**config.mk**
```make
export PLATFORM = ihp-sg13g2
export DESIGN_NAME = mant_mul_seq
export DESIGN_NICKNAME = d
export VERILOG_FILES = /design/src/rtl/fmul_pkg.sv /design/src/rtl/mant_mul_seq.sv
export SDC_FILE = /design/constraint.sdc
export NUM_CORES = 1
export LEC_CHECK = 0
export ABC_AREA = 1
export BUFFER_PORTS_ARGS = -buffer_cell sg13g2_buf_2
export CORE_MARGIN = 20
export CORE_UTILIZATION = 52
export DETAILED_ROUTE_END_ITERATION = 8
export HOLD_SLACK_MARGIN = 0.08
export PLACE_DENSITY = 0.9
export SLEW_MARGIN = 10
export SYNTH_ARGS = -nofsm -noshare
export SYNTH_HDL_FRONTEND = slang
export SYNTH_SLANG_ARGS = --single-unit
```
**constraint.sdc**
```tcl
create_clock -name clk -period 1.5 [get_ports clk]
set_clock_uncertainty 0.2 [all_clocks]
set_input_delay 0.15 -clock clk [delete_from_list [all_inputs] [get_ports clk]]
set_output_delay 0.15 -clock clk [all_outputs]
set_load 0.1 [all_outputs]
```
**src/rtl/fmul_pkg.sv**
```systemverilog
// Shared constants and FSM encoding for the FP16 multiplier datapath.
package fmul_pkg;

   localparam int FRAC_W   = 10;
   localparam int SIG_W    = FRAC_W + 1;
   localparam int PROD_W   = 2 * SIG_W;
   localparam int ITER_CNT = SIG_W;

   typedef enum logic [1:0] {
      IDLE = 2'd0,
      RUN  = 2'd1,
      NORM = 2'd2,
      DONE = 2'd3
   } state_t;

endpackage

```
**src/rtl/mant_mul_seq.sv**
```systemverilog
// Radix-2 shift-add significand multiplier with product normalization
// and guard/sticky export for the downstream rounder.
module mant_mul_seq #(
   parameter int FRAC_W = fmul_pkg::FRAC_W
) (
   input  logic              clk,
   input  logic              rst_n,
   input  logic              start,
   input  logic [FRAC_W-1:0] frac_a,
   input  logic [FRAC_W-1:0] frac_b,
   input  logic              a_zero,
   input  logic              b_zero,
   output logic              busy,
   output logic              done,
   output logic [FRAC_W-1:0] frac_out,
   output logic              norm_inc,
   output logic              guard,
   output logic              sticky
);

   import fmul_pkg::*;

   localparam int SW    = FRAC_W + 1;
   localparam int PW    = 2 * SW;
   localparam int CNT_W = $clog2(SW);

   state_t state, state_nx;

   logic [SW-1:0]    sa;
   logic [SW-1:0]    mb;
   logic [PW-1:0]    p;
   logic [CNT_W-1:0] cnt;
   logic [SW:0]      sum;
   logic             last_iter;

   assign sum       = {1'b0, p[PW-1:SW]} + {1'b0, (mb[0] ? sa : '0)};
   assign last_iter = (cnt == CNT_W'(SW - 1));
   assign busy      = (state != IDLE);

   always_ff @(posedge clk or negedge rst_n) begin
      if (!rst_n) state <= IDLE;
      else        state <= state_nx;
   end

   always_comb begin
      state_nx = state;
      unique case (state)
         IDLE: if (start) state_nx = RUN;
         RUN:  if (last_iter) state_nx = NORM;
         NORM: state_nx = DONE;
         DONE: state_nx = IDLE;
         default: state_nx = IDLE;
      endcase
   end

   // A zero operand clears its whole significand so stray fraction
   // bits can never leak into the product.
   always_ff @(posedge clk or negedge rst_n) begin
      if (!rst_n) begin
         sa       <= '0;
         mb       <= '0;
         p        <= '0;
         cnt      <= '0;
         done     <= 1'b0;
         frac_out <= '0;
         norm_inc <= 1'b0;
         guard    <= 1'b0;
         sticky   <= 1'b0;
      end else begin
         done <= (state == NORM);
         unique case (state)
            IDLE: begin
               if (start) begin
                  sa  <= a_zero ? '0 : {1'b1, frac_a};
                  mb  <= b_zero ? '0 : {1'b1, frac_b};
                  p   <= '0;
                  cnt <= '0;
               end
            end
            RUN: begin
               p   <= {sum, p[SW-1:1]};
               mb  <= mb >> 1;
               cnt <= cnt + 1'b1;
            end
            NORM: begin
               if (p[PW-1]) begin
                  norm_inc <= 1'b1;
                  frac_out <= p[PW-2 -: FRAC_W];
                  guard    <= p[PW-2-FRAC_W];
                  sticky   <= |p[PW-3-FRAC_W:0];
               end else begin
                  norm_inc <= 1'b0;
                  frac_out <= p[PW-3 -: FRAC_W];
                  guard    <= p[PW-3-FRAC_W];
                  sticky   <= |p[PW-4-FRAC_W:0];
               end
            end
            DONE: ;
            default: ;
         endcase
      end
   end

endmodule
```
==> flow_metrics.py, run 1 <==
metrics = {
    "worst_setup_path": {
        "max_stage_delay_ns": 0.21,
        "start_kind": "flip-flop",
        "r2r-start": "mb[0]",
        "path_max_fanout": 7,
        "crit_top_cell": "nand2_2",
        "rr_endpoint": "p[21]",
        "critPathRequiredTime_ns": 1.49,
        "worstSetupPathType": "reg -> reg",
        "r2r_slack_ns": -0.25,
        "slowest_stage": "dfrbpq_2",
        "critPathBufInv": 0,
        "rr_worst_depth": 14,
        "cp.arrival_ns": 1.75,
        "critPathTopFamily": "simple AND/OR/NAND/NOR gates",
        "path_cells": "nand3_1 > o21ai_1 > nand2_2 > nand2_2 > nand2_2 > nand2_2 > nand2_2 > nand2_2 > nand3_1 > nand2_2 > nand3_1 > nand2_2 > a21oi_2 > o21ai_1",
        "crit_path_end_kind": "flip-flop",
    },
    "routing": {
        "drc_errors": 0,
        "via_count": 3181,
        "drt-pass1-iter-count": 4,
        "via_per_inst": 5.784,
        "wl_per_cell_um": 22.48,
        "drt_first_iter_violations": 286,
        "ant_nets": 0,
        "drt_wl_total_um": 12370,
    },
    "outcome": {
        "violations": "max-fanout violations, negative setup slack",
        "status": "complete, but fails checks",
    },
    "synthesis": {
        "syn_avg_cell_area_sq_um": 15.03,
        "yosys-top-cells-count": "73 x nand2_1, 64 x dfrbpq_1, 57 x inv_1",
        "ys_ff_latch": 64,
        "syn_nets": 401,
        "yosys.area.top_type": "dfrbpq_1",
        "postSynthCellCount": 376,
        "synth_top_area_share_pct": 55.48,
        "ys_seq_area_share_pct": 55.48,
        "yosys_warnings": 1,
        "ys.flop_type": "dfrbpq_1",
        "yosysMostFrequentCell": "nand2_1",
        "synth_area_sq_mm": 0.005652,
        "ys_top_cells_by_area": "dfrbpq_1 55%, nand2_1 9.4%, o21ai_1 6.6%, inv_1 5.5%, a21oi_1 5.1%",
        "synth_cell_types": 20,
    },
    "power": {
        "switchingPower_mw": 2.224,
        "p_per_area_mw_per_mm2": 926.1,
        "p_int_mw": 4.762,
        "switching_share_pct": 31.83,
        "power_mw": 6.987,
        "pwr-share-clk_pct": 20.1,
        "comb_power_share_pct": 30.2,
        "ir_drop_v": 0.01232,
        "p_seq_share_pct": 49.6,
        "p_leak_nw": 222.8,
    },
    "clocking": {
        "ctsRootBufferMaster": "buf_4",
        "cts_sinks": 64,
        "cts_made_buffers": 17,
        "h-tree-depth": 4,
        "cts_tree": "done",
        "clkTransAtPathRegs_ns": 0.03,
        "cts_buffer_depth": 2,
        "clk_latency_ns": 0.33,
    },
    "sta": {
        "tightestPinTransition_ns": 0.2733,
        "rsz0062_at_grt": "yes",
        "drv_fanout": 1,
        "relSlewSlack_pct": 89.10,
        "setup_ws_ns": -0.2524,
        "max_freq_ghz": 0.5706,
        "final_max_slew_viol_count": 0,
        "finalCritPeriodShare_pct": 116.8,
        "hold_violations": 0,
        "layout_min_cycle_time_ns": 1.752,
        "setup_viol": 8,
    },
    "hold_path": {
        "hold_class": "reg -> reg",
        "whs_endpoint": "p[5]",
        "holdCritStartpoint": "p[6]",
        "whs_path_depth": 2,
    },
    "floorplan": {
        "core_sq_mm": 0.01019,
        "pin_count": 40,
        "die_x_um": 144.3,
        "std_cell_rows": 26,
        "die_h_um": 144.3,
        "tapCellCount": 0,
        "start_util_pct": 55.47,
        "die_area_sq_mm": 0.02081,
    },
    "grt": {
        "grt_pass1_wl_um": 19560,
        "grt_use_total_pct": 8.238,
        "grt_overflow_total": 0,
        "antenna_found_initial": 0,
        "grt_start_max_net_pins": 17,
        "first_global_vias": 3138,
    },
    "finish": {
        "drive_gt1_share_pct": 15.27,
        "finish.utilization_pct": 74.04,
        "syn_to_final_growth_pct": 33.48,
        "finalNetCount": 563,
        "antennaDiodeCount": 0,
        "nFillCells": 457,
    },
    "placement": {
        "dp_worst_setup_slack_ns": -0.1043,
        "io_buffers": 39,
        "routabilityCongestion": 0.5177,
        "hpwlAfterDp_um": 8149,
    },
    "job": {
        "max-cap-violations": 0,
    },
}
==> state kept, by name, indices dropped and copies added, names as in the netlist <==
register  flops
frac_out     10
p            22
norm_inc      1
guard         1
done          1
sticky        1
mb           11
sa           11
cnt           4
state         2
==> stage by stage <==
stage	cell area (sq um)	hold WS (ns)	std cells	TNS, ns
floorplan	5655	0.03152	376	-0.1443
global placement	6430	0.07830	473	-0.01315
detailed placement	6430	0.08128	473	-0.3454
CTS	7541	0.09010	555	-0.9329
global route	7544	0.1080	550	-2.480
finish	7544	0.09461	550	-1.406
==> how the worst max path moves through the flow <==
stage | end | start | depth (start not counted)
final | p[21] | mb[0] | 14
after global routing | p[20] | mb[0] | 16
after CTS | p[20] | mb[0] | 16
after detailed placement | p[21] | mb[0] | 14
after global placement | p[20] | mb[0] | 16
after floorplan | p[20] | mb[0] | 16
==> placed cells by master, fill, tap and decap left out, drive strengths merged <==
master / count
a21o: 2
a21oi: 32
a221oi: 1
a22oi: 12
buf: 162
dfrbpq: 64
dlygate4sd3: 25
inv: 57
nand2: 82
nand2b: 10
nand3: 22
nand3b: 5
nand4: 2
nor2: 20
nor2b: 5
nor3: 7
nor4: 1
o21ai: 41
==> kinds of logic (layout without fill, tap and decap cells) <==
logic type	after synthesis	count (layout)	synth area share, %
AO/OA/AOI/OAI	88	88	14.73
buffers and inverters	70	244	7.352
AND/OR/NAND/NOR	154	154	22.44
flip-flops	64	64	55.48
==> power by group through the flow <==
stage                     sequential, mW  clock (mW)  combinational [mW]
after floorplan                     3.93           0               0.901
after global placement              3.45           0                1.90
after detailed placement            3.47           0                1.96
after CTS                           3.46        1.42                2.06
after global routing                3.51        1.50                2.30
final                               3.47        1.41                2.11
==> worst min-delay path, stage by stage (launching register included) <==
cell	delay (ns)
dfrbpq_1	0.18
nand2_1	0.04
o21ai_1	0.04
==> layer usage <==
layer | global-route usage, % | up-vias | routed length [um]
Metal1 | - | 1617 | -
Metal5 | 0 | - | 18
Metal3 | 11.92 | 127 | 5020
Metal4 | 0.4384 | 2 | 741
Metal2 | 21.90 | 1435 | 6585
==> repair_timing <==
item                       4_1_cts  5_1_grt
setup buffers                   26        8
pin swaps                        5        1
hold endpoints to repair        46        0
resized for setup                4        9
hold buffers                    25        0
setup endpoints to repair        5       11
==> layout make-up <==
cell class / count / area [sq um] / share of cell area (%)
inverters: 57 / 310.3 / 4.113
flip-flops and latches: 64 / 3139 / 41.61
clock buffers: 31 / 493.5 / 6.542
repair buffers: 156 / 1461 / 19.36
multi-input cells: 242 / 2141 / 28.38
(Power assumes the default switching activity.)
==> run 2, diff against run 1 <==
CORE_ASPECT_RATIO = 2   (was not set)
CTS_CLUSTER_DIAMETER = 100   (was not set)
==> run 2 against run 1 <==
  * Clock power is 65% higher
  * Fmax is 4.3% lower
  * Largest cell class unchanged
  * Design area is 3.8% higher
  * Worst hold slack worse by 0.0013 ns
  * Critical endpoint is now p[20]
  * Via count is 0.41% higher
  * First-iteration DRC count is 5.6% higher
  * Routed wire length is 2.6% lower
  * Sequential share of layout area is 1.5 points lower
  * Combinational power hardly changed
  * The run still ends with max-fanout violations, negative setup slack unresolved
==> flow_metrics.py, run 2 (synthesized netlist as in run 1, its figures left out) <==
metrics = {
    "power": {
        "power_mw": 7.924,
        "ir_drop_v": 0.01075,
        "p_leak_nw": 243.7,
        "p_per_area_mw_per_mm2": 1011,
    },
    "clocking": {
        "cts_sinks": 64,
        "ctsRootBufferMaster": "buf_8",
        "clk_latency_ns": 0.29,
        "cts_made_buffers": 17,
        "h-tree-depth": 4,
        "cts_tree": "done",
        "cts_buffer_depth": 2,
        "clkTransAtPathRegs_ns": 0.03,
    },
    "worst_setup_path": {
        "cp.arrival_ns": 1.81,
        "slowest_stage": "dfrbpq_2",
        "critPathBufInv": 2,
        "start_kind": "flip-flop",
        "crit_path_end_kind": "flip-flop",
        "max_stage_delay_ns": 0.21,
        "cp-endpoint": "p[20]",
        "path_cells": "buf_1 > buf_1 > a21oi_1 > nor2b_1 > nand2_2 > nand2_2 > nand2_2 > nand2_2 > nand3_1 > nand2_2 > nand3_1 > nand2_2 > nand2_2 > nand2_2 > nand3_1 > nand2_1",
        "rr_endpoint": "p[20]",
        "crit_top_cell": "nand2_2",
        "path_max_fanout": 6,
        "rr_worst_depth": 16,
        "cp-startpoint": "mb[0]",
        "critPathRequiredTime_ns": 1.48,
        "cp_num_cells": 16,
        "r2r_slack_ns": -0.33,
        "worstSetupPathType": "reg -> reg",
        "r2r-start": "mb[0]",
        "critPathTopFamily": "simple AND/OR/NAND/NOR gates",
    },
    "routing": {
        "via_count": 3194,
        "drt_first_iter_violations": 302,
        "drt-pass1-iter-count": 4,
        "ant_nets": 0,
        "drc_errors": 0,
        "via_per_inst": 5.915,
        "drt_wl_total_um": 12050,
        "wl_per_cell_um": 22.31,
    },
    "sta": {
        "setup_viol": 7,
        "layout_min_cycle_time_ns": 1.832,
        "tns_ns": -1.469,
        "hold_violations": 0,
        "timing.hold.ws_ns": 0.09331,
        "final_max_slew_viol_count": 0,
        "finalCritPeriodShare_pct": 122.1,
        "max_freq_ghz": 0.5459,
        "tightestPinTransition_ns": 0.2186,
        "drv_fanout": 1,
        "relSlewSlack_pct": 91.28,
        "setup_ws_ns": -0.3317,
        "rsz0062_at_grt": "yes",
    },
    "job": {
        "max-cap-violations": 0,
    },
    "placement": {
        "dp_worst_setup_slack_ns": -0.1073,
        "placed_area_sq_mm": 0.006439,
        "placed_cells": 471,
        "routabilityCongestion": 0.5119,
        "io_buffers": 39,
        "hpwlAfterDp_um": 8213,
    },
    "finish": {
        "syn_to_final_growth_pct": 38.62,
        "largest_reg_flops": 22,
        "antennaDiodeCount": 0,
        "fin_cells": 540,
        "finish.utilization_pct": 74.27,
        "drive_gt1_share_pct": 15.56,
        "largest_registers": "p (22), mb (11), sa (11)",
        "finalNetCount": 552,
        "final_common_cell": "buf_1",
        "nFillCells": 417,
        "fin_area_sq_mm": 0.007835,
        "final_cell_mix": "91 x buf_1, 72 x nand2_1, 61 x dfrbpq_1, 56 x inv_1, 42 x buf_2",
        "largest-register": "p",
    },
    "grt": {
        "grt_start_max_net_pins": 17,
        "grt_use_total_pct": 8.272,
        "first_global_vias": 3055,
        "grt_overflow_total": 0,
        "antenna_found_initial": 0,
        "grt_pass1_wl_um": 19300,
    },
    "floorplan": {
        "tapCellCount": 0,
        "start_util_pct": 53.58,
        "die_area_sq_mm": 0.02132,
        "core_sq_mm": 0.01055,
        "die_h_um": 187.4,
        "pin_count": 40,
        "std_cell_rows": 38,
        "die_x_um": 113.7,
    },
    "outcome": {
        "violations": "max-fanout violations, negative setup slack",
        "status": "complete, but fails checks",
    },
    "hold_path": {
        "hold_class": "reg -> reg",
    },
}
## run 2: worst min path at each step
| stage | endpoint | slack, ns | startpoint | cells after the start |
|---|---|---|---|---|
| global route | p[3] | 0.11 | p[4] | 2 |
| CTS | p[3] | 0.09 | p[4] | 2 |
| floorplan | cnt[1] | 0.03 | start | 1 |
| global placement | p[7] | 0.08 | p[8] | 2 |
| detailed placement | p[3] | 0.09 | p[4] | 2 |
| finish | p[3] | 0.09 | p[4] | 2 |
## run 2: worst register-to-register path: stages, from the launching register on
cell      delay (ns)
dfrbpq_2        0.21
buf_1           0.10
buf_1           0.14
a21oi_1         0.10
nor2b_1         0.14
nand2_2         0.10
nand2_2         0.06
nand2_2         0.06
nand2_2         0.05
nand3_1         0.13
nand2_2         0.06
nand3_1         0.12
nand2_2         0.08
nand2_2         0.05
nand2_2         0.03
nand3_1         0.07
nand2_1         0.04
## run 2: timing repair
action | 4_1_cts | 5_1_grt
setup buffers | 16 | 8
gates resized for setup | 2 | 10
endpoints found under the hold margin | 36 | 0
hold buffers | 24 | 0
pin swaps | 3 | 7
setup endpoints to repair | 5 | 21
## run 2: final cells by class
class	count	area (sq um)	area share [%]
Sequential cell	64	3141	40.09
Multi-Input combinational cell	242	2146	27.40
Timing Repair Buffer	145	1377	17.58
Clock buffer	32	858.2	10.95
Inverter	57	312.1	3.983
## run 2: metal layers
metal | GRT usage (%) | wire length (um)
Metal2 | 24.22 | 6863
Metal3 | 9.500 | 4092
Metal4 | 1.000 | 1089
Metal5 | 0 | 0
## run 2: where the power goes
group | internal, mW | switching (mW) | total [mW]
Combinational | 0.641 | 1.49 | 2.13
Clock | 1.70 | 0.612 | 2.32
Sequential | 3.22 | 0.257 | 3.48
==> run 3, diff against run 2 <==
REMOVE_ABC_BUFFERS = 1   (was not set)
==> run 3 against run 2 <==
  * The run still ends with max-fanout violations, negative setup slack unresolved
  * Critical path depth fell by 1
  * Fmax rose by 2.8%
  * Die area did not move
  * Sequential share of layout area rose by 0.20 points
  * First-iteration DRC count fell by 12%
  * Worst hold slack improved by 0.0020 ns
  * Design area fell by 0.60%
  * Utilization fell by 0.45 points
  * Register-to-register slack improved by 0.05 ns
  * Global-route usage rose by 0.83 points
  * Critical endpoint unchanged
==> flow_metrics.py, run 3 (synthesized netlist as in run 1, its figures left out) <==
metrics = {
    "finish": {
        "syn_to_final_growth_pct": 37.78,
        "finalNetCount": 559,
        "antennaDiodeCount": 0,
        "largest_reg_flops": 22,
        "largest-register": "p",
        "final_common_cell": "buf_1",
        "drive_gt1_share_pct": 16.92,
        "nFillCells": 402,
        "final_cell_mix": "78 x buf_1, 70 x nand2_1, 63 x dfrbpq_1, 55 x inv_1, 48 x buf_2",
        "finish.utilization_pct": 73.82,
        "largest_registers": "p (22), mb (11), sa (11)",
    },
    "sta": {
        "final_max_slew_viol_count": 0,
        "rsz0062_at_grt": "yes",
        "relSlewSlack_pct": 89.99,
        "layout_min_cycle_time_ns": 1.782,
        "setup_viol": 7,
        "setup_ws_ns": -0.2820,
        "finalCritPeriodShare_pct": 118.8,
        "hold_violations": 0,
        "tns_ns": -1.396,
        "max_freq_ghz": 0.5612,
        "tightestPinTransition_ns": 0.2511,
        "drv_fanout": 1,
    },
    "grt": {
        "grt_use_total_pct": 9.100,
        "antenna_found_initial": 0,
        "first_global_vias": 3181,
        "grt.metal2_usage_pct": 26.31,
        "grt_pass1_wl_um": 20880,
        "globalRoutemetal4Util_pct": 1.065,
        "grt.busiest_layer": "Metal2",
        "grt_start_max_net_pins": 17,
        "grt_overflow_total": 0,
        "grt.metal3_usage_pct": 10.75,
    },
    "placement": {
        "routabilityCongestion": 0.5032,
        "io_buffers": 39,
        "hpwlAfterDp_um": 8292,
    },
    "worst_setup_path": {
        "path_cells": "nand3_1 > o21ai_1 > nand2_2 > nand2_2 > nand2_2 > nand2_2 > nand2_2 > nand2_2 > nand3_1 > nand2_2 > nand3_1 > nand2_2 > nand3_1 > nand3_1 > nand2_1",
        "slowest_stage": "dfrbpq_2",
        "cp-startpoint": "mb[0]",
        "rr_endpoint": "p[20]",
        "worstSetupPathType": "reg -> reg",
        "max_stage_delay_ns": 0.21,
        "cp_num_cells": 15,
        "r2r-start": "mb[0]",
        "crit_path_end_kind": "flip-flop",
        "path_max_fanout": 6,
        "r2r_slack_ns": -0.28,
        "critPathTopFamily": "simple AND/OR/NAND/NOR gates",
        "critPathRequiredTime_ns": 1.47,
        "start_kind": "flip-flop",
        "crit_top_cell": "nand2_2",
        "cp-endpoint": "p[20]",
        "cp.arrival_ns": 1.75,
        "rr_worst_depth": 15,
        "critPathBufInv": 0,
    },
    "floorplan": {
        "die_x_um": 113.7,
        "tapCellCount": 0,
        "die_h_um": 187.4,
        "die_area_sq_mm": 0.02132,
        "core_sq_mm": 0.01055,
        "pin_count": 40,
        "std_cell_rows": 38,
        "start_util_pct": 53.58,
    },
    "power": {
        "switching_share_pct": 30.36,
        "pwr-share-clk_pct": 27.7,
        "comb_power_share_pct": 27.9,
        "p_seq_share_pct": 44.4,
        "p_leak_nw": 250.4,
        "ir_drop_v": 0.01813,
        "p_int_mw": 5.468,
        "switchingPower_mw": 2.384,
        "p_per_area_mw_per_mm2": 1008,
    },
    "hold_path": {
        "hold_class": "reg -> reg",
        "holdCritStartpoint": "sticky",
    },
    "routing": {
        "drc_errors": 0,
        "drt_wl_total_um": 13390,
        "via_per_inst": 6.237,
        "drt_first_iter_violations": 267,
        "wl_per_cell_um": 25.17,
        "drt-pass1-iter-count": 4,
        "via_count": 3318,
        "ant_nets": 0,
    },
    "clocking": {
        "cts_tree": "done",
        "cts_sinks": 64,
        "ctsRootBufferMaster": "buf_8",
        "clkTransAtPathRegs_ns": 0.03,
        "h-tree-depth": 4,
        "clk_latency_ns": 0.29,
        "cts_buffer_depth": 2,
        "cts_made_buffers": 17,
    },
    "job": {
        "max-cap-violations": 0,
    },
    "outcome": {
        "violations": "max-fanout violations, negative setup slack",
        "status": "complete, but fails checks",
    },
}
run 3: area by class of cell:
type	instances	area, sq um	area share [%]
Sequential cell	64	3137	40.28
Multi-Input combinational cell	242	2156	27.68
Timing Repair Buffer	152	1432	18.38
Clock buffer	17	749.3	9.623
Inverter	57	313.9	4.031
run 3: what timing repair did:
| action | in CTS | in global routing |
|---|---|---|
| resized for setup | 9 | 13 |
| setup buffers | 25 | 7 |
| cloned | 0 | 0 |
| hold endpoints to repair | 31 | 0 |
| pin swaps | 5 | 6 |
| setup endpoints to repair | 7 | 21 |
| hold buffers | 24 | 0 |
run 3: tightest hold or removal path, stage by stage, from the launching register on:
cell      delay (ns)
dfrbpq_1        0.17
inv_1           0.03
a22oi_1         0.05
run 3: through the flow:
stage               power, mW  std cells  setup WS (ns)  hold WS (ns)  area [sq um]
floorplan               4.779        363        -0.1996       0.03152          5547
global placement        5.377        477       -0.08382       0.07839          6472
detailed placement      5.461        477        -0.1794       0.08481          6472
CTS                     7.760        541        -0.1781       0.08541          7815
global route            8.155        532        -0.3934        0.1075          7787
finish                  7.852        532        -0.2820       0.09533          7787
run 3: worst min path at each step:
| stage | endpoint | cells after the start |
|---|---|---|
| after floorplan | cnt[1] | 1 |
| after global placement | p[7] | 2 |
| after detailed placement | cnt[2] | 2 |
| after CTS | p[7] | 2 |
| after global routing | frac_out[9] | 2 |
| final | sticky | 2 |
run 3: power groups by stage:
stage / clock network (mW) / registers [mW] / logic, mW
CTS: 2.19 / 3.47 / 2.10
global placement: 0 / 3.45 / 1.92
floorplan: 0 / 3.93 / 0.846
detailed placement: 0 / 3.48 / 1.98
global route: 2.27 / 3.53 / 2.36
finish: 2.18 / 3.49 / 2.19
run 3: per-layer routing:
metal	vias to the layer above	part of all wire, %	wire, um
Metal1	1601	-	-
Metal4	2	10	1342
Metal3	218	35	4683
Metal5	-	0.18	24
Metal2	1497	55	7343
